$ cat config.mk
export PLATFORM = ihp-sg13g2
export DESIGN_NAME = usb_rx_pkt_decoder_flat
export DESIGN_NICKNAME = d
export VERILOG_FILES = /design/src/rtl/usb_defs_pkg.sv /design/src/rtl/usb_rx_pkt_decoder_if.sv /design/src/rtl/usb_crc_byte.sv /design/src/rtl/usb_rx_pkt_decoder.sv /design/src/flat_wrapper.sv
export SDC_FILE = /design/constraint.sdc
export NUM_CORES = 1
export LEC_CHECK = 0
export BUFFER_PORTS_ARGS = -buffer_cell sg13g2_buf_2
export CORE_MARGIN = 20
export CORE_UTILIZATION = 26
export CTS_CLUSTER_DIAMETER = 80
export DETAILED_ROUTE_END_ITERATION = 12
export GPL_TIMING_DRIVEN = 0
export PLACE_DENSITY = 0.53
export SLEW_MARGIN = 0
export SYNTH_ARGS = -nofsm -noshare
export SYNTH_HDL_FRONTEND = slang
export SYNTH_SLANG_ARGS = --single-unit
$ cat constraint.sdc
create_clock -name clk -period 2.35 [get_ports clk]
set_clock_uncertainty 0.2 [all_clocks]
set_input_delay 0.47 -clock clk [delete_from_list [all_inputs] [get_ports clk]]
set_output_delay 0.47 -clock clk [all_outputs]
set_load 0.01 [all_outputs]
$ cat src/rtl/usb_defs_pkg.sv
// Shared USB receive definitions: PID codes, decoder states, CRC constants, output bundle.
package usb_defs_pkg;

  localparam logic [3:0] PidOut   = 4'h1;
  localparam logic [3:0] PidIn    = 4'h9;
  localparam logic [3:0] PidSof   = 4'h5;
  localparam logic [3:0] PidSetup = 4'hD;
  localparam logic [3:0] PidData0 = 4'h3;
  localparam logic [3:0] PidData1 = 4'hB;
  localparam logic [3:0] PidAck   = 4'h2;
  localparam logic [3:0] PidNak   = 4'hA;
  localparam logic [3:0] PidStall = 4'hE;

  localparam logic [4:0]  Crc5Poly      = 5'b00101;
  localparam logic [4:0]  Crc5Preset    = 5'b11111;
  localparam logic [4:0]  Crc5Residual  = 5'b01100;
  localparam logic [15:0] Crc16Poly     = 16'h8005;
  localparam logic [15:0] Crc16Preset   = 16'hFFFF;
  localparam logic [15:0] Crc16Residual = 16'h800D;

  typedef enum logic [2:0] {StIdle, StTok1, StTok2, StData, StDiscard} state_e;

  // Registered rx_* outputs, kept together so reset and per-cycle pulse clearing stay simple.
  typedef struct packed {
    logic        valid;
    logic [3:0]  pid;
    logic [3:0]  data_pid;
    logic [6:0]  addr;
    logic [3:0]  ep;
    logic [10:0] frame;
    logic [7:0]  data_in;
    logic        data_valid;
    logic [15:0] data_len;
    logic        crc_err;
    logic        pid_err;
  } rx_out_t;

endpackage

$ cat src/rtl/usb_rx_pkt_decoder_if.sv
// Byte-stream input and rx_* packet output bundle of the receive packet decoder.
interface usb_rx_pkt_decoder_if;
  logic        in_valid;
  logic [7:0]  in_data;
  logic        in_sop;
  logic        in_eop;
  logic [6:0]  dev_addr;
  logic        rx_valid;
  logic [3:0]  rx_pid;
  logic [3:0]  rx_data_pid;
  logic [6:0]  rx_addr;
  logic [3:0]  rx_ep;
  logic [10:0] rx_frame;
  logic [7:0]  rx_data_in;
  logic        rx_data_valid;
  logic [15:0] rx_data_len;
  logic        rx_crc_err;
  logic        rx_pid_err;

  modport master (
    output in_valid, in_data, in_sop, in_eop, dev_addr,
    input  rx_valid, rx_pid, rx_data_pid, rx_addr, rx_ep, rx_frame,
    input  rx_data_in, rx_data_valid, rx_data_len, rx_crc_err, rx_pid_err
  );

  modport slave (
    input  in_valid, in_data, in_sop, in_eop, dev_addr,
    output rx_valid, rx_pid, rx_data_pid, rx_addr, rx_ep, rx_frame,
    output rx_data_in, rx_data_valid, rx_data_len, rx_crc_err, rx_pid_err
  );
endinterface

$ cat src/rtl/usb_crc_byte.sv
// Byte-serial CRC, LSB first, with synchronous clear to the preset value.
module usb_crc_byte #(
  parameter int unsigned      Width  = 5,
  parameter logic [Width-1:0] Poly   = '0,
  parameter logic [Width-1:0] Preset = '1
) (
  input  logic             clk,
  input  logic             rst,
  input  logic             i_clear,
  input  logic             i_valid,
  input  logic [7:0]       i_data,
  output logic [Width-1:0] o_crc_nxt
);

  logic [Width-1:0] r_crc;
  logic [Width-1:0] w_step;

  // Eight serial LFSR steps; o_crc_nxt is the CRC including the byte on i_data.
  always_comb begin
    w_step = r_crc;
    for (int i = 0; i < 8; i++) begin
      if (w_step[Width-1] ^ i_data[i]) w_step = {w_step[Width-2:0], 1'b0} ^ Poly;
      else                             w_step = {w_step[Width-2:0], 1'b0};
    end
  end

  assign o_crc_nxt = w_step;

  // CRC register: preset on reset/clear, advance one byte per valid.
  always_ff @(posedge clk) begin
    if (rst || i_clear) r_crc <= Preset;
    else if (i_valid)   r_crc <= w_step;
  end

endmodule

$ cat src/rtl/usb_rx_pkt_decoder.sv
// USB receive packet decoder: PID/CRC checks, token address filter, payload CRC strip.
module usb_rx_pkt_decoder
  import usb_defs_pkg::*;
#(
  parameter int unsigned MAX_PAYLOAD = 64,
  parameter bit          ADDR_FILTER = 1'b1
) (
  input logic                 clk,
  input logic                 rst,
  usb_rx_pkt_decoder_if.slave bus
);

  localparam logic [15:0] MaxRcv = 16'(MAX_PAYLOAD + 2);

  state_e      r_state, w_state_nxt;
  rx_out_t     r_out, w_out_nxt;
  logic [3:0]  r_tok_pid, w_tok_pid_nxt;
  logic [7:0]  r_tok_b1, w_tok_b1_nxt;
  logic        r_armed, w_armed_nxt;
  logic [7:0]  r_buf0, w_buf0_nxt, r_buf1, w_buf1_nxt;
  logic [1:0]  r_buf_cnt, w_buf_cnt_nxt;
  logic [15:0] r_len, w_len_nxt, r_rcv, w_rcv_nxt;
  logic        r_err_eop, w_err_eop_nxt;

  logic        w_crc_clear, w_crc_feed, w_pid_ok;
  logic [3:0]  w_pid;
  logic [4:0]  w_crc5_nxt;
  logic [15:0] w_crc16_nxt;

  assign w_pid       = bus.in_data[3:0];
  assign w_pid_ok    = (bus.in_data[7:4] == ~bus.in_data[3:0]);
  assign w_crc_clear = bus.in_valid & bus.in_sop;
  assign w_crc_feed  = bus.in_valid & ~bus.in_sop;

  usb_crc_byte #(.Width(5), .Poly(Crc5Poly), .Preset(Crc5Preset)) u_crc5 (
    .clk       (clk),
    .rst       (rst),
    .i_clear   (w_crc_clear),
    .i_valid   (w_crc_feed),
    .i_data    (bus.in_data),
    .o_crc_nxt (w_crc5_nxt)
  );

  usb_crc_byte #(.Width(16), .Poly(Crc16Poly), .Preset(Crc16Preset)) u_crc16 (
    .clk       (clk),
    .rst       (rst),
    .i_clear   (w_crc_clear),
    .i_valid   (w_crc_feed),
    .i_data    (bus.in_data),
    .o_crc_nxt (w_crc16_nxt)
  );

  // Next-state and output decode; a sop byte always restarts parsing from the PID.
  always_comb begin
    w_state_nxt        = r_state;
    w_out_nxt          = r_out;
    w_out_nxt.valid      = 1'b0;
    w_out_nxt.data_valid = 1'b0;
    w_out_nxt.crc_err    = 1'b0;
    w_out_nxt.pid_err    = 1'b0;
    w_tok_pid_nxt      = r_tok_pid;
    w_tok_b1_nxt       = r_tok_b1;
    w_armed_nxt        = r_armed;
    w_buf0_nxt         = r_buf0;
    w_buf1_nxt         = r_buf1;
    w_buf_cnt_nxt      = r_buf_cnt;
    w_len_nxt          = r_len;
    w_rcv_nxt          = r_rcv;
    w_err_eop_nxt      = r_err_eop;
    if (bus.in_valid && bus.in_sop) begin
      w_len_nxt     = '0;
      w_rcv_nxt     = '0;
      w_buf_cnt_nxt = '0;
      w_err_eop_nxt = 1'b0;
      w_tok_pid_nxt = w_pid;
      w_state_nxt   = bus.in_eop ? StIdle : StDiscard;
      if (!w_pid_ok) begin
        w_out_nxt.pid_err = 1'b1;
      end else begin
        case (w_pid)
          PidOut, PidIn, PidSof, PidSetup: begin
            if (bus.in_eop) begin
              // Truncated token counts as a CRC failure.
              w_out_nxt.valid   = 1'b1;
              w_out_nxt.crc_err = 1'b1;
              w_armed_nxt       = 1'b0;
            end else begin
              w_state_nxt = StTok1;
            end
          end
          PidData0, PidData1: begin
            if (r_armed) begin
              w_out_nxt.data_pid = w_pid;
              if (bus.in_eop) begin
                w_out_nxt.valid    = 1'b1;
                w_out_nxt.crc_err  = 1'b1;
                w_out_nxt.data_len = '0;
                w_armed_nxt        = 1'b0;
              end else begin
                w_state_nxt = StData;
              end
            end
          end
          PidAck, PidNak, PidStall: begin
            if (bus.in_eop) begin
              w_out_nxt.valid = 1'b1;
              w_out_nxt.pid   = w_pid;
            end
          end
          default: ;
        endcase
      end
    end else if (bus.in_valid) begin
      case (r_state)
        StTok1: begin
          w_tok_b1_nxt = bus.in_data;
          if (bus.in_eop) begin
            w_out_nxt.valid   = 1'b1;
            w_out_nxt.crc_err = 1'b1;
            w_armed_nxt       = 1'b0;
            w_state_nxt       = StIdle;
          end else begin
            w_state_nxt = StTok2;
          end
        end
        StTok2: begin
          w_state_nxt = StIdle;
          if (!bus.in_eop) begin
            // Overlong token: report as a CRC failure once the packet ends.
            w_armed_nxt   = 1'b0;
            w_err_eop_nxt = 1'b1;
            w_state_nxt   = StDiscard;
          end else if (w_crc5_nxt != Crc5Residual) begin
            w_out_nxt.valid   = 1'b1;
            w_out_nxt.crc_err = 1'b1;
            w_armed_nxt       = 1'b0;
          end else if (r_tok_pid == PidSof) begin
            w_out_nxt.valid = 1'b1;
            w_out_nxt.pid   = PidSof;
            w_out_nxt.frame = {bus.in_data[2:0], r_tok_b1};
          end else if (ADDR_FILTER && (r_tok_b1[6:0] != bus.dev_addr)) begin
            w_armed_nxt = 1'b0;
          end else begin
            w_out_nxt.valid = 1'b1;
            w_out_nxt.pid   = r_tok_pid;
            w_out_nxt.addr  = r_tok_b1[6:0];
            w_out_nxt.ep    = {bus.in_data[2:0], r_tok_b1[7]};
            // Only host-to-device tokens can be followed by a data packet for us.
            w_armed_nxt     = (r_tok_pid == PidOut) || (r_tok_pid == PidSetup);
          end
        end
        StData: begin
          w_rcv_nxt = r_rcv + 16'd1;
          if (r_rcv == MaxRcv) begin
            w_armed_nxt = 1'b0;
            if (bus.in_eop) begin
              w_out_nxt.valid    = 1'b1;
              w_out_nxt.crc_err  = 1'b1;
              w_out_nxt.data_len = r_len;
              w_state_nxt        = StIdle;
            end else begin
              w_err_eop_nxt = 1'b1;
              w_state_nxt   = StDiscard;
            end
          end else begin
            // Two-byte delay line: the last two bytes of the packet are the CRC16.
            if (r_buf_cnt == 2'd2) begin
              w_out_nxt.data_in    = r_buf0;
              w_out_nxt.data_valid = 1'b1;
              w_buf0_nxt           = r_buf1;
              w_buf1_nxt           = bus.in_data;
              w_len_nxt            = r_len + 16'd1;
            end else if (r_buf_cnt == 2'd1) begin
              w_buf1_nxt    = bus.in_data;
              w_buf_cnt_nxt = 2'd2;
            end else begin
              w_buf0_nxt    = bus.in_data;
              w_buf_cnt_nxt = 2'd1;
            end
            if (bus.in_eop) begin
              w_out_nxt.valid    = 1'b1;
              w_out_nxt.data_len = w_len_nxt;
              w_out_nxt.crc_err  = (w_crc16_nxt != Crc16Residual) || (r_buf_cnt == 2'd0);
              w_armed_nxt        = 1'b0;
              w_state_nxt        = StIdle;
            end
          end
        end
        StDiscard: begin
          if (bus.in_eop) begin
            w_state_nxt = StIdle;
            if (r_err_eop) begin
              w_out_nxt.valid    = 1'b1;
              w_out_nxt.crc_err  = 1'b1;
              w_out_nxt.data_len = r_len;
            end
          end
        end
        default: ;
      endcase
    end
  end

  // State and output registers.
  always_ff @(posedge clk) begin
    if (rst) begin
      r_state   <= StIdle;
      r_out     <= '0;
      r_tok_pid <= '0;
      r_tok_b1  <= '0;
      r_armed   <= 1'b0;
      r_buf0    <= '0;
      r_buf1    <= '0;
      r_buf_cnt <= '0;
      r_len     <= '0;
      r_rcv     <= '0;
      r_err_eop <= 1'b0;
    end else begin
      r_state   <= w_state_nxt;
      r_out     <= w_out_nxt;
      r_tok_pid <= w_tok_pid_nxt;
      r_tok_b1  <= w_tok_b1_nxt;
      r_armed   <= w_armed_nxt;
      r_buf0    <= w_buf0_nxt;
      r_buf1    <= w_buf1_nxt;
      r_buf_cnt <= w_buf_cnt_nxt;
      r_len     <= w_len_nxt;
      r_rcv     <= w_rcv_nxt;
      r_err_eop <= w_err_eop_nxt;
    end
  end

  assign bus.rx_valid      = r_out.valid;
  assign bus.rx_pid        = r_out.pid;
  assign bus.rx_data_pid   = r_out.data_pid;
  assign bus.rx_addr       = r_out.addr;
  assign bus.rx_ep         = r_out.ep;
  assign bus.rx_frame      = r_out.frame;
  assign bus.rx_data_in    = r_out.data_in;
  assign bus.rx_data_valid = r_out.data_valid;
  assign bus.rx_data_len   = r_out.data_len;
  assign bus.rx_crc_err    = r_out.crc_err;
  assign bus.rx_pid_err    = r_out.pid_err;

endmodule
$ cat src/flat_wrapper.sv
// flat-port wrapper written by rule: the top's interface ports become plain ports
module usb_rx_pkt_decoder_flat import usb_defs_pkg::*;
#(
  parameter int unsigned MAX_PAYLOAD = 64,
  parameter bit          ADDR_FILTER = 1'b1
)
  (clk, rst, bus_in_valid, bus_in_data, bus_in_sop, bus_in_eop, bus_dev_addr, bus_rx_valid, bus_rx_pid, bus_rx_data_pid, bus_rx_addr, bus_rx_ep, bus_rx_frame, bus_rx_data_in, bus_rx_data_valid, bus_rx_data_len, bus_rx_crc_err, bus_rx_pid_err);
  usb_rx_pkt_decoder_if bus_i ();
  input logic clk;
  input logic rst;
  input wire logic [$bits(bus_i.in_valid)-1:0] bus_in_valid;
  input wire logic [$bits(bus_i.in_data)-1:0] bus_in_data;
  input wire logic [$bits(bus_i.in_sop)-1:0] bus_in_sop;
  input wire logic [$bits(bus_i.in_eop)-1:0] bus_in_eop;
  input wire logic [$bits(bus_i.dev_addr)-1:0] bus_dev_addr;
  output wire logic [$bits(bus_i.rx_valid)-1:0] bus_rx_valid;
  output wire logic [$bits(bus_i.rx_pid)-1:0] bus_rx_pid;
  output wire logic [$bits(bus_i.rx_data_pid)-1:0] bus_rx_data_pid;
  output wire logic [$bits(bus_i.rx_addr)-1:0] bus_rx_addr;
  output wire logic [$bits(bus_i.rx_ep)-1:0] bus_rx_ep;
  output wire logic [$bits(bus_i.rx_frame)-1:0] bus_rx_frame;
  output wire logic [$bits(bus_i.rx_data_in)-1:0] bus_rx_data_in;
  output wire logic [$bits(bus_i.rx_data_valid)-1:0] bus_rx_data_valid;
  output wire logic [$bits(bus_i.rx_data_len)-1:0] bus_rx_data_len;
  output wire logic [$bits(bus_i.rx_crc_err)-1:0] bus_rx_crc_err;
  output wire logic [$bits(bus_i.rx_pid_err)-1:0] bus_rx_pid_err;
  assign bus_i.in_valid = bus_in_valid;
  assign bus_i.in_data = bus_in_data;
  assign bus_i.in_sop = bus_in_sop;
  assign bus_i.in_eop = bus_in_eop;
  assign bus_i.dev_addr = bus_dev_addr;
  assign bus_rx_valid = bus_i.rx_valid;
  assign bus_rx_pid = bus_i.rx_pid;
  assign bus_rx_data_pid = bus_i.rx_data_pid;
  assign bus_rx_addr = bus_i.rx_addr;
  assign bus_rx_ep = bus_i.rx_ep;
  assign bus_rx_frame = bus_i.rx_frame;
  assign bus_rx_data_in = bus_i.rx_data_in;
  assign bus_rx_data_valid = bus_i.rx_data_valid;
  assign bus_rx_data_len = bus_i.rx_data_len;
  assign bus_rx_crc_err = bus_i.rx_crc_err;
  assign bus_rx_pid_err = bus_i.rx_pid_err;
  usb_rx_pkt_decoder #(.MAX_PAYLOAD(MAX_PAYLOAD), .ADDR_FILTER(ADDR_FILTER)) u_core (.clk(clk), .rst(rst), .bus(bus_i));
endmodule
* Word-level counts from Yosys, hierarchy flattened
Cells that the tools add are included.
Storage, ports and cells: register bits after elaboration 146, output and inout bits 58
Operators by class: add/subtract/negate cells 2, equality and inequality tests 37, multiplexer cells 87, bitwise logic cells 44, reductions and logical operators 34
Operators with widths (number):
- $mux 17 | 10
- $mux 16 | 10
- $mux 3 | 17
- $add 16x1->16 const B | 2
- $mux 8 | 4
- $pmux 16 s2 | 1
- $mux 5 | 6
- $eq 4x4->1 const B | 6
- $not 3->3 | 8
- $mux 1 | 22
- $mux 4 | 5
- $reduce_and 5->1 | 4
- $eq 16x7->1 const B | 1
- $ne 16x16->1 const B | 1
- $not 2->2 | 8
- $xor 1x1->1 | 16
- $reduce_and 7->1 | 2
- $pmux 3 s4 | 1
- $ne 2x1->1 const B | 5
- $ne 2x2->1 const B | 5
- $mux 9 | 1
- $not 1->1 | 9
- $pmux 1 s3 | 3
- $reduce_and 3->1 | 3
- 35 further kinds | 54

* Longest topological paths before layout
Gate-level depths: netlist of run 1.
depth after elaboration 23, mapped depth 10

* Modules after synthesis
A second synthesis of run 1 with hierarchy kept.
Unflattened totals: cells, all modules 923, area total of the unflattened synthesis 14555.0 sq um
By module, submodules not included:
- usb_rx_pkt_decoder | times used 1, cells each 784, area an instance 12299.7 sq um
- usb_crc_byte (u_core.u_crc16) | times used 1, cells each 99, area an instance 1620.3 sq um
- usb_crc_byte (u_core.u_crc5) | times used 1, cells each 40, area an instance 635.0 sq um

* Worst setup path before layout of run 1
No wires, ideal clock.
path kind in2reg, start point in bus_in_data[0], end point reg u_core.r_out, in the netlist u_core.bus.rx_addr[3], setup time 0.117 ns, arrival time 1.595 ns, data required time 2.033 ns, path slack 0.438 ns, stages 9, buffers on the path 2, cell sequence buf_8 -> xor2_1 -> xnor2_1 -> mux2_2 -> nand3_1 -> nor3_2 -> buf_8 -> mux2_1 -> and2_1
On the way: word-level cells in the longest chain between the ends 13
Ends and longest elaborated chain:
- from (decl) | line flat_wrapper.sv:12 | input wire logic [$bits(bus_i.in_data)-1:0] bus_in_data;
- $xor 1x1->1 * | line usb_crc_byte.sv:22 | if (w_step[Width-1] ^ i_data[i]) w_step = {w_step[Width-2:0], 1'b0} ^ Poly;
- $mux 3 * | line usb_crc_byte.sv:22
- $mux 3 | line usb_crc_byte.sv:22
- $not 2->2 (no line)
- $mux 3 | line usb_crc_byte.sv:22
- $xor 1x1->1 | line usb_crc_byte.sv:22
- $mux 3 (2 in series) | line usb_crc_byte.sv:22
- $not 2->2 (no line)
- $mux 3 | line usb_crc_byte.sv:22
- $ne 5x4->1 * | line usb_rx_pkt_decoder.sv:133 | end else if (w_crc5_nxt != Crc5Residual) begin
- $not 1->1 (no line) *
- $reduce_and 7->1 (no line) *
- to (signal assigned) | line usb_rx_pkt_decoder.sv:220 | r_out <= w_out_nxt;
- to (decl) | line usb_rx_pkt_decoder.sv:16 | rx_out_t r_out, w_out_nxt;
Mark *: on every way between the ends. The rest lies on a longest branch, timed or not. A chain may end at the register's enable or synchronous reset.

* Worst setup path after layout of run 1
start point in bus_in_data[3], end point reg u_core.r_out, in the netlist u_core.bus.rx_ep[2]
On the way: word-level cells in the longest chain between the ends 8
Ends and longest elaborated chain (line):
- $xor 1x1->1 * | usb_crc_byte.sv:22
- $mux 3 * | usb_crc_byte.sv:22
- $xor 1x1->1 or $mux 3 (tied branches) | usb_crc_byte.sv:22
- $mux 3 or $not 2->2 (tied branches)
- $mux 3 | usb_crc_byte.sv:22
- $ne 5x4->1 * | usb_rx_pkt_decoder.sv:133
- $not 1->1 (no line) *
- $reduce_and 7->1 (no line) *
Marked as above.

==> results of run 1 <==
power by group:
group	total, mW	switching, mW	internal (mW)
sequential	3.39	0.0168	3.37
clock	2.96	0.919	2.03
combinational	0.366	0.225	0.141
total	6.71	1.16	5.55
worst paths after layout:
check / startpoint / endpoint / slack, ps / depth (start not counted)
min: u_core.bus.rx_data_len[11]$_SDFFE_PP0P_ / u_core.bus.rx_data_len[11]$_SDFFE_PP0P_ / 80 / 2
max reg2reg: u_core.r_state[2]$_SDFFE_PP0P_ / u_core.bus.rx_ep[2]$_SDFFE_PP0P_ / 280 / 10
max: bus_in_data[3] / u_core.bus.rx_ep[2]$_SDFFE_PP0P_ / 200 / 11
min reg2reg: u_core.bus.rx_data_len[11]$_SDFFE_PP0P_ / u_core.bus.rx_data_len[11]$_SDFFE_PP0P_ / 80 / 2
worst register-to-register path, stage by stage (launching register included):
cell and delay (ps):
dfrbpq_1 180, buf_1 90, buf_1 160, nand2b_1 190, nor2_1 100, nand3_1 210
nor3_2 200, buf_8 130, buf_1 220, mux2_1 210, and2_1 80
kinds of logic (layout without fill, tap and decap cells):
logic type / after synthesis / after routing / synth area share
compound gates: 133 / 133 / 0.08818
xor+xnor: 95 / 95 / 0.09566
buf+inv: 87 / 257 / 0.05337
flops: 146 / 146 / 0.4962
mux: 22 / 22 / 0.02782
other cells: 1 / 146 / 0.0005035
simple gates: 412 / 412 / 0.2383
Yosys cell counts (all sizes together), types with 22 or more instances:
cell type,n
a21oi,60
nor2,109
o21ai,50
buf,72
dfrbpq,146
nand2b,31
nand2,146
xor2,29
nor3,23
xnor2,66
mux2,22
nand3,22
and2,25
routing by layer:
metal	global-route usage	vias to the layer above
Metal5	0	-
Metal4	0.0003380	0
Metal3	0.09161	64
Metal2	0.1299	2923
Metal1	-	3542
flip-flops by register name (all words and copies together), names as in the netlist, 5 cells and up:
register and cells:
u_core.bus.rx_addr 7, u_core.u_crc5.r_crc 5, u_core.r_len 16, u_core.bus.rx_data_in 8, u_core.bus.rx_frame 11, u_core.u_crc16.r_crc 16, u_core.bus.rx_data_len 16, u_core.r_rcv 16
u_core.r_tok_b1 8, u_core.r_buf1 8, u_core.r_buf0 8
layout make-up:
class	instances	area, um2
clock buffer	49	1504
inverter	15	81.65
sequential	146	7152
multi-input combinational	662	6486
clock inverter	14	76.20
buffer	72	687.7
tie	146	1060
timing repair buffer	107	899.9
fill	3585	36280
repair_timing:
item / CTS / global route
setup buffers: 0 / 1
gates resized for setup: 0 / 2
setup endpoints to repair: 0 / 9
metrics by stage:
stage,setup slack (ps),hold slack [ps]
final,201.6,76.90
after detailed placement,-305.6,74.23
after global routing,10.72,81.52
after CTS,88.03,78.69
after floorplan,437.9,74.10
after global placement,72.50,73.12
==> impl_results.md, run 1 <==
* Run status: finished with violations
* Failing checks: max-fanout violations
* Fin Setup TNS at 0 ps
* Pin count of the biggest net entering global routing at 17
* Row count at 61
* Maximum clock path buffer count at 3
* Fin util at 0.3309
* Vias at 6529
* Startpoint types: primary input
* DR iter-0 viols at 232
* Post-CTS Hold Buffers at 0
* Slew Limit Fails at 0
* Syn Area/Cell at 16.09 um2
* Post-route ant nets at 0
* Initial antenna violation count at 0
* Top layer in use: Metal4
* Worst Hold Class: register to register
* Worst Tran Pin Value at 500.0 ps
* Worst EP required at 2400 ps
* # Taps at 0
* Grt ovf at 0
* P_leak at 2347 nW
* Period utilization at 0.9142
* Drt pass-1 iters at 4
* Most frequent cells in the layout: nand2_1, dfrbpq_1, tiehi
* Placed cell area at 16360 um2
* Cell family with most CP delay: buffers and inverters
* Prevailing post-synth register cell: dfrbpq_1
* Cell variety after synth at 36
* CTS clk-pin slew, worst paths at 30 ps
* # clock sinks at 146
* I/O pin cnt at 78
* CP Max Fanout at 8
* Metal3 Wirelength at 14.34 mm
* Final Critical Period at 2148 ps
* Area growth from synthesis to layout at 24.51%
* Synth Register Bits at 146
* DR vias/cell at 5.391
* RSZ-0062 raised after global routing: no
* Drt wl/cell at 25.67 um
* Max-fanout violation count at 1
* Fin. Hold Viols at 0
* Die width at 275.5 um
* Post-synthesis sequential area ratio at 0.4962
* Power Density at 373.8 nW/um2
* Worst-Skew Late Latency at 370 ps
* Die Span Y at 275.5 um
* Core box area at 54230 um2
* WL Metal2 at 16.24 mm
* Share of cells above drive strength 1 at 0.1280
* Crit path top cell by count: xnor2_1
* Worst-path cell chain: buf_4 > buf_2 > xnor2_1 > xnor2_1 > a21oi_2 > nand3_1 > nor3_2 > buf_8 > buf_1 > mux2_1 > and2_1
* Diodes inserted at 0
* Worst slew margin at 0.8006
* Detailed Place HPWL at 24.16 mm
* Port Buf Inserts at 66
* Remaining DRCs at 0
* Slowest stage delay, CP at 220 ps
* CP max-delay cell: buf_1
* Crit path kind: primary input to register
* Wire length on Metal4 at 507 um
* Vias in the first global route at 7033
* VDD IR max at 0.006181 V
* CP arrival at 2200 ps
* Post-Synthesis Cell Area at 14420 um2
* Global-route wire length before repair at 48.07 mm
* H-tree depth at 5
* CTS root buffer: buf_8
* Buf/Inv on CP at 4
* Nets at 1219
* Yosys warnings at 1
* Largest cells by area after synthesis: dfrbpq_1, nand2_1, xnor2_1
* Routed Wire Length at 31.08 mm
* TritonCTS buffer count at 49
* Setup violators final at 0
* Total GRT Usage at 0.05452
* Highest Clock Rate at 465.5 MHz
* Initial core utilization at 0.2658
* GPL Wtd Cong at 0.4710
* Synth top area share at 0.4962
* TritonCTS clock tree: done
* Die area at 75880 um2
* Final cell count without fillers at 1211
* Synth area leader: dfrbpq_1
* Critical Path End Type: register
* Placed cell count at 1147
* Final instance area at 17950 um2
* Max cap viols at 0
* Cell count after synthesis at 896
* Power, Total at 6.709 mW
Power figures use the tool's default switching activity.
==> run 2, diff against run 1 <==
==> constraint.sdc (replaced) <==
create_clock -name clk -period 2.35 [get_ports clk]
set_clock_uncertainty 0.2 [all_clocks]
set_input_delay 0.235 -clock clk [delete_from_list [all_inputs] [get_ports clk]]
set_output_delay 0.235 -clock clk [all_outputs]
set_load 0.01 [all_outputs]
==> impl_results.md, run 2 (synthesis results as in run 1) <==
* Run status: finished with violations
* Failing checks: max-fanout violations
* # Taps at 0
* Vias at 6570
* Crit path top cell by count: buf_8
* Slowest stage delay, CP at 370 ps
* Switching power at 1.166 mW
* TritonCTS clock tree: done
* Drt pass-1 iters at 4
* Share of cells above drive strength 1 at 0.1287
* Final Critical Period at 2167 ps
* Startpoint types: primary input
* H-tree depth at 5
* P_leak at 2340 nW
* Die Span Y at 275.5 um
* Nets at 1228
* Worst Tran Pin Value at 329.2 ps
* DR iter-0 viols at 222
* Slew Limit Fails at 0
* Critical Path End Type: register
* Setup violators final at 0
* Sw frac at 0.1734
* Pin count of the biggest net entering global routing at 17
* Worst-path cell chain: dlygate4sd3_1 > buf_8 > xor2_1 > xnor2_1 > mux2_2 > nand3_1 > nor3_2 > buf_8 > buf_1 > mux2_1 > and2_1
* # clock sinks at 146
* Area growth from synthesis to layout at 25.65%
* Initial antenna violation count at 0
* Initial core utilization at 0.2658
* Final hold slack at 35.35 ps
* Fin Setup TNS at 0 ps
* Fin. Hold Viols at 0
* Core box area at 54230 um2
* Post-route ant nets at 0
* Drt wl/cell at 25.51 um
* Worst slew margin at 0.8687
* Port Buf Inserts at 66
* Highest Clock Rate at 461.5 MHz
* Routed Wire Length at 31.12 mm
* Detailed Place HPWL at 24.16 mm
* RSZ-0062 raised after global routing: no
* Worst EP required at 2400 ps
* Sequential share of power at 0.504
* CTS root buffer: buf_8
* CP Max Fanout at 8
* Combinational power share at 0.056
* Row count at 61
* VDD IR max at 0.006181 V
* Power Density at 371.1 nW/um2
* Grt ovf at 0
* GPL Wtd Cong at 0.4710
* Maximum clock path buffer count at 3
* Diodes inserted at 0
* Period utilization at 0.9221
* Crit path kind: primary input to register
* Internal power at 5.554 mW
* Worst-Skew Late Latency at 370 ps
* Fin util at 0.3340
* Vias in the first global route at 7072
* Max-fanout violation count at 1
* Max cap viols at 0
* Remaining DRCs at 0
* Die area at 75880 um2
* CP max-delay cell: dlygate4sd3_1
* Most frequent cells in the layout: nand2_1, dfrbpq_1, tiehi
* DR vias/cell at 5.385
* CTS clk-pin slew, worst paths at 30 ps
* Total GRT Usage at 0.05465
* I/O pin cnt at 78
* TritonCTS buffer count at 49
* Worst Hold Class: primary input to register
* Global-route wire length before repair at 48.28 mm
* Die width at 275.5 um
* Clk pwr share at 0.440
* CP arrival at 2220 ps
[run 2: cell count changes in the layout (fill, tap and decap cells not counted)]
| cell | previous run | this run |
|---|---|---|
| buf_1 | 83 | 81 |
| buf_2 | 85 | 86 |
| dlygate4sd3_1 | 0 | 10 |
| nor3_1 | 20 | 19 |
| nor3_2 | 3 | 4 |
[run 2: worst paths after layout]
kind / from / endpoint / slack, ps / cells after the start
worst max-delay path: bus_in_data[0] / u_core.bus.rx_ep[2]$_SDFFE_PP0P_ / 180 / 11
worst min-delay path: rst / u_core.r_state[2]$_SDFFE_PP0P_ / 40 / 3
worst max register to register: u_core.r_state[2]$_SDFFE_PP0P_ / u_core.bus.rx_ep[2]$_SDFFE_PP0P_ / 270 / 10
worst min register to register: u_core.bus.rx_data_len[11]$_SDFFE_PP0P_ / u_core.bus.rx_data_len[11]$_SDFFE_PP0P_ / 80 / 2
[run 2: worst max-delay path: cells and delay by family]
kind / cells / cell delay, ps
XOR/XNOR: 2 / 310
multiplexers: 2 / 380
buffers and inverters: 4 / 810
AND/OR/NAND/NOR: 3 / 480
[run 2: repair_timing]
action / 4_1_cts / 5_1_grt
endpoints found under the hold margin: 15 / 0
resized for setup: 0 / 4
endpoints found under the setup margin: 0 / 30
hold buffers: 10 / 0
setup buffers: 0 / 0
[run 2: final cells by class]
cell class,count,area (um2)
plain buffers,72,687.7
clock buffers,49,1504
clock inverters,14,76.20
fillers,3579,36120
inverters,15,81.65
multi-input cells,662,6494
flip-flops and latches,146,7152
tie cells,146,1060
repair buffers,116,1058
[run 2: stage by stage]
step / cells / power, mW / cell area (um2) / setup WS, ps
floorplan: 1041 / 3.679 / 15470 / 672.9
global placement: 1107 / 3.761 / 16070 / 307.5
detailed placement: 1147 / 3.776 / 16360 / -70.56
CTS: 1220 / 6.767 / 18100 / 5.777
global route: 1220 / 6.927 / 18110 / 4.146
finish: 1220 / 6.722 / 18110 / 183.0
[run 2: power by group through the flow]
stage / clock network, mW / logic [mW] / registers (mW)
6_report: 2.96 / 0.376 / 3.39
4_1_cts: 3.01 / 0.375 / 3.39
5_1_grt: 3.12 / 0.421 / 3.39
3_5_place_dp: 0 / 0.362 / 3.41
2_1_floorplan: 0 / 0.270 / 3.41
3_3_place_gp: 0 / 0.347 / 3.41
[run 2: layer usage]
metal / track usage / part of all wire / up-vias / wire length [um]
Metal5: 0 / 0.00029 / - / 9
Metal3: 0.09157 / 0.46 / 79 / 14250
Metal2: 0.1306 / 0.52 / 2931 / 16170
Metal4: 0.0003380 / 0.022 / 2 / 692
Metal1: - / - / 3558 / -
==> run 3, diff against run 2 <==
Settings changed: ABC_AREA from default to 1, CTS_CLUSTER_SIZE from default to 6.
==> impl_results.md, run 3 <==
* Critical Path End Type: register
* Maximum clock path buffer count at 3
* Synth area leader: dfrbpq_1
* GPL Wtd Cong at 0.5076
* Worst EP required at 2390 ps
* Post-Synthesis Cell Area at 13720 um2
* TritonCTS buffer count at 49
* Placed cell count at 1153
* CTS clk-pin slew, worst paths at 30 ps
* Startpoint types: register
* RR Endpoint: u_core.bus.rx_data_len[15]$_SDFFE_PP0P_
* Die width at 269.7 um
* Synth top area share at 0.5212
* Synth Register Bits at 146
* Share of cells above drive strength 1 at 0.1239
* Grt ovf at 0
* Run status: finished with violations
* Xor/xnor share of the synthesized area at 0.06135
* Vias at 6628
* Die Span Y at 269.7 um
* TritonCTS clock tree: done
* Total GRT Usage at 0.05496
* Drt wl/cell at 24.29 um
* Worst Setup SP: u_core.r_buf_cnt[1]$_SDFFE_PP0P_
* Worst reg2reg path depth at 11
* Final Critical Period at 2137 ps
* Pin count of the biggest net entering global routing at 17
* # Taps at 0
* Final cell count without fillers at 1227
* Post-synthesis sequential area ratio at 0.5212
* Period utilization at 0.9092
* Global-route wire length before repair at 46.38 mm
* Fillers at 3450
* Vias in the first global route at 6940
* Highest Clock Rate at 468.0 MHz
* Core box area at 52040 um2
* Worst Hold Class: primary input to register
* Drt pass-1 iters at 4
* Power Density at 383.7 nW/um2
* Failing checks: max-fanout violations
* Initial core utilization at 0.2637
* Die area at 72760 um2
* Worst Tran Pin Value at 504.4 ps
* Count leader, synth: dfrbpq_1
* Worst slew margin at 0.7988
* CP endpoint: u_core.bus.rx_data_len[15]$_SDFFE_PP0P_
* R2R Setup Slk at 210 ps
* Syn Area/Cell at 15.28 um2
* H-tree depth at 5
* Initial antenna violation count at 0
* P_leak at 2233 nW
* DR iter-0 viols at 271
* Max cap viols at 0
* Worst flop-to-flop path startpoint: u_core.r_buf_cnt[1]$_SDFFE_PP0P_
* # clock sinks at 146
* Compound-cell area share of the yosys netlist at 0.1819
* Nets at 1235
* Cell count after synthesis at 898
* Main combinational cell family by area after synthesis: compound AO/OA/AOI/OAI gates
* Port Buf Inserts at 68
* Detailed Place HPWL at 22.91 mm
* Worst-Skew Late Latency at 370 ps
* Simple-gate share of the synthesized area at 0.1562
* Max-fanout violation count at 1
* VDD IR max at 0.004496 V
* Fin Setup TNS at 0 ps
* Largest cells by area after synthesis: dfrbpq_1, a21oi_1, o21ai_1
* Commonest cells post-synth: dfrbpq_1, a21oi_1, o21ai_1
* Area growth from synthesis to layout at 27.36%
* Setup violators final at 0
* CTS root buffer: buf_8
* Routed Wire Length at 29.80 mm
* Fin util at 0.3358
* DR vias/cell at 5.402
* Slew Limit Fails at 0
* Most frequent cells in the layout: dfrbpq_1, tiehi, a21oi_1
* Final hold slack at 2.116 ps
* Post-route ant nets at 0
* Diodes inserted at 0
* RSZ-0062 raised after global routing: no
* Crit path kind: register to register
* Cell variety after synth at 33
* CP arrival at 2180 ps
* I/O pin cnt at 78
* Prevailing post-synth register cell: dfrbpq_1
* Mux share of post-synthesis cell area at 0
* Fin. Hold Viols at 0
* Row count at 60
* Remaining DRCs at 0
* Yosys warnings at 1
* CP Max Fanout at 5
-- run 3: changes by cell type after synthesis, moves of 13 or more --
cell      delta
buf_2       -13
nand2b_1    -17
xnor2_1     -24
nor2_1      -48
nand2_1     -56
mux2_1      -21
o21ai_1     +70
inv_1       +98
a21oi_1     +80
xor2_1      -13
and2_1      -19
-- run 3: routing by layer --
metal   global-route usage  wire length, um  vias to the layer above
Metal1                   -                -                     3579
Metal2              0.1321            15550                     2968
Metal3             0.09175            13700                       81
Metal4                   0              541                        0
Metal5                   0                0                        -
-- run 3: how the worst min path moves through the flow --
stage | startpoint | endpoint | depth (start not counted)
after global placement | u_core.bus.rx_ep[1]$_SDFFE_PP0P_ | u_core.bus.rx_ep[1]$_SDFFE_PP0P_ | 2
after floorplan | u_core.r_buf0[0]$_SDFFE_PP0P_ | u_core.bus.rx_data_in[0]$_SDFFE_PP0P_ | 2
after detailed placement | u_core.bus.rx_frame[3]$_SDFFE_PP0P_ | u_core.bus.rx_frame[3]$_SDFFE_PP0P_ | 2
after global routing | bus_in_valid | u_core.r_err_eop$_SDFFE_PP0P_ | 4
final | bus_in_valid | u_core.r_err_eop$_SDFFE_PP0P_ | 4
after CTS | bus_in_valid | u_core.r_err_eop$_SDFFE_PP0P_ | 4
-- run 3: area by class of cell --
class	instances	area (um2)	share of cell area
sequential	146	7152	0.4093
multi-input combinational	585	5492	0.3143
clock buffer	49	1504	0.08607
timing repair buffer	125	1139	0.06520
tie	146	1060	0.06063
inverter	117	647.7	0.03706
buffer	45	404.6	0.02315
clock inverter	14	76.20	0.004360
-- run 3: where the power goes --
part / total, mW / switching [mW] / internal (mW)
clock network: 2.96 / 0.919 / 2.03
logic: 0.358 / 0.230 / 0.128
registers: 3.39 / 0.0148 / 3.38
total: 6.71 / 1.16 / 5.54
-- run 3: stage by stage --
step / power, mW / area (um2) / setup WS (ps)
2_1_floorplan: 3.668 / 14770 / 528.6
3_3_place_gp: 3.748 / 15390 / -83.73
3_5_place_dp: 3.762 / 15700 / -328.1
4_1_cts: 6.746 / 17470 / 30.33
5_1_grt: 6.914 / 17480 / 13.78
6_report: 6.706 / 17480 / 213.3
-- run 3: worst max-delay path, cell delays in order (launching register included) --
cell and delay, ps:
dfrbpq_1 220, nand3_1 190, nor3_2 200, nand3_1 230, nor3_2 170, nand3_1 230, nor3_2 190, nand3_1 140
nand3_1 80, nand2_2 60, nand2_2 40, a21oi_2 50
-- run 3: what timing repair did --
action | in CTS | in global routing
hold endpoints to repair | 17 | 0
hold buffers | 12 | 0
resized for setup | 0 | 7
setup buffers | 0 | 3
endpoints found under the setup margin | 0 | 23
-- run 3: cell families (layout without fill, tap and decap cells) --
kind of cell,Yosys count,count (layout)
AOI/OAI and AO/OA,271,271
and+or+nand+nor,256,256
xor gates and xnor gates,58,58
DFF,146,146
other,1,146
buffers and inverters,166,350
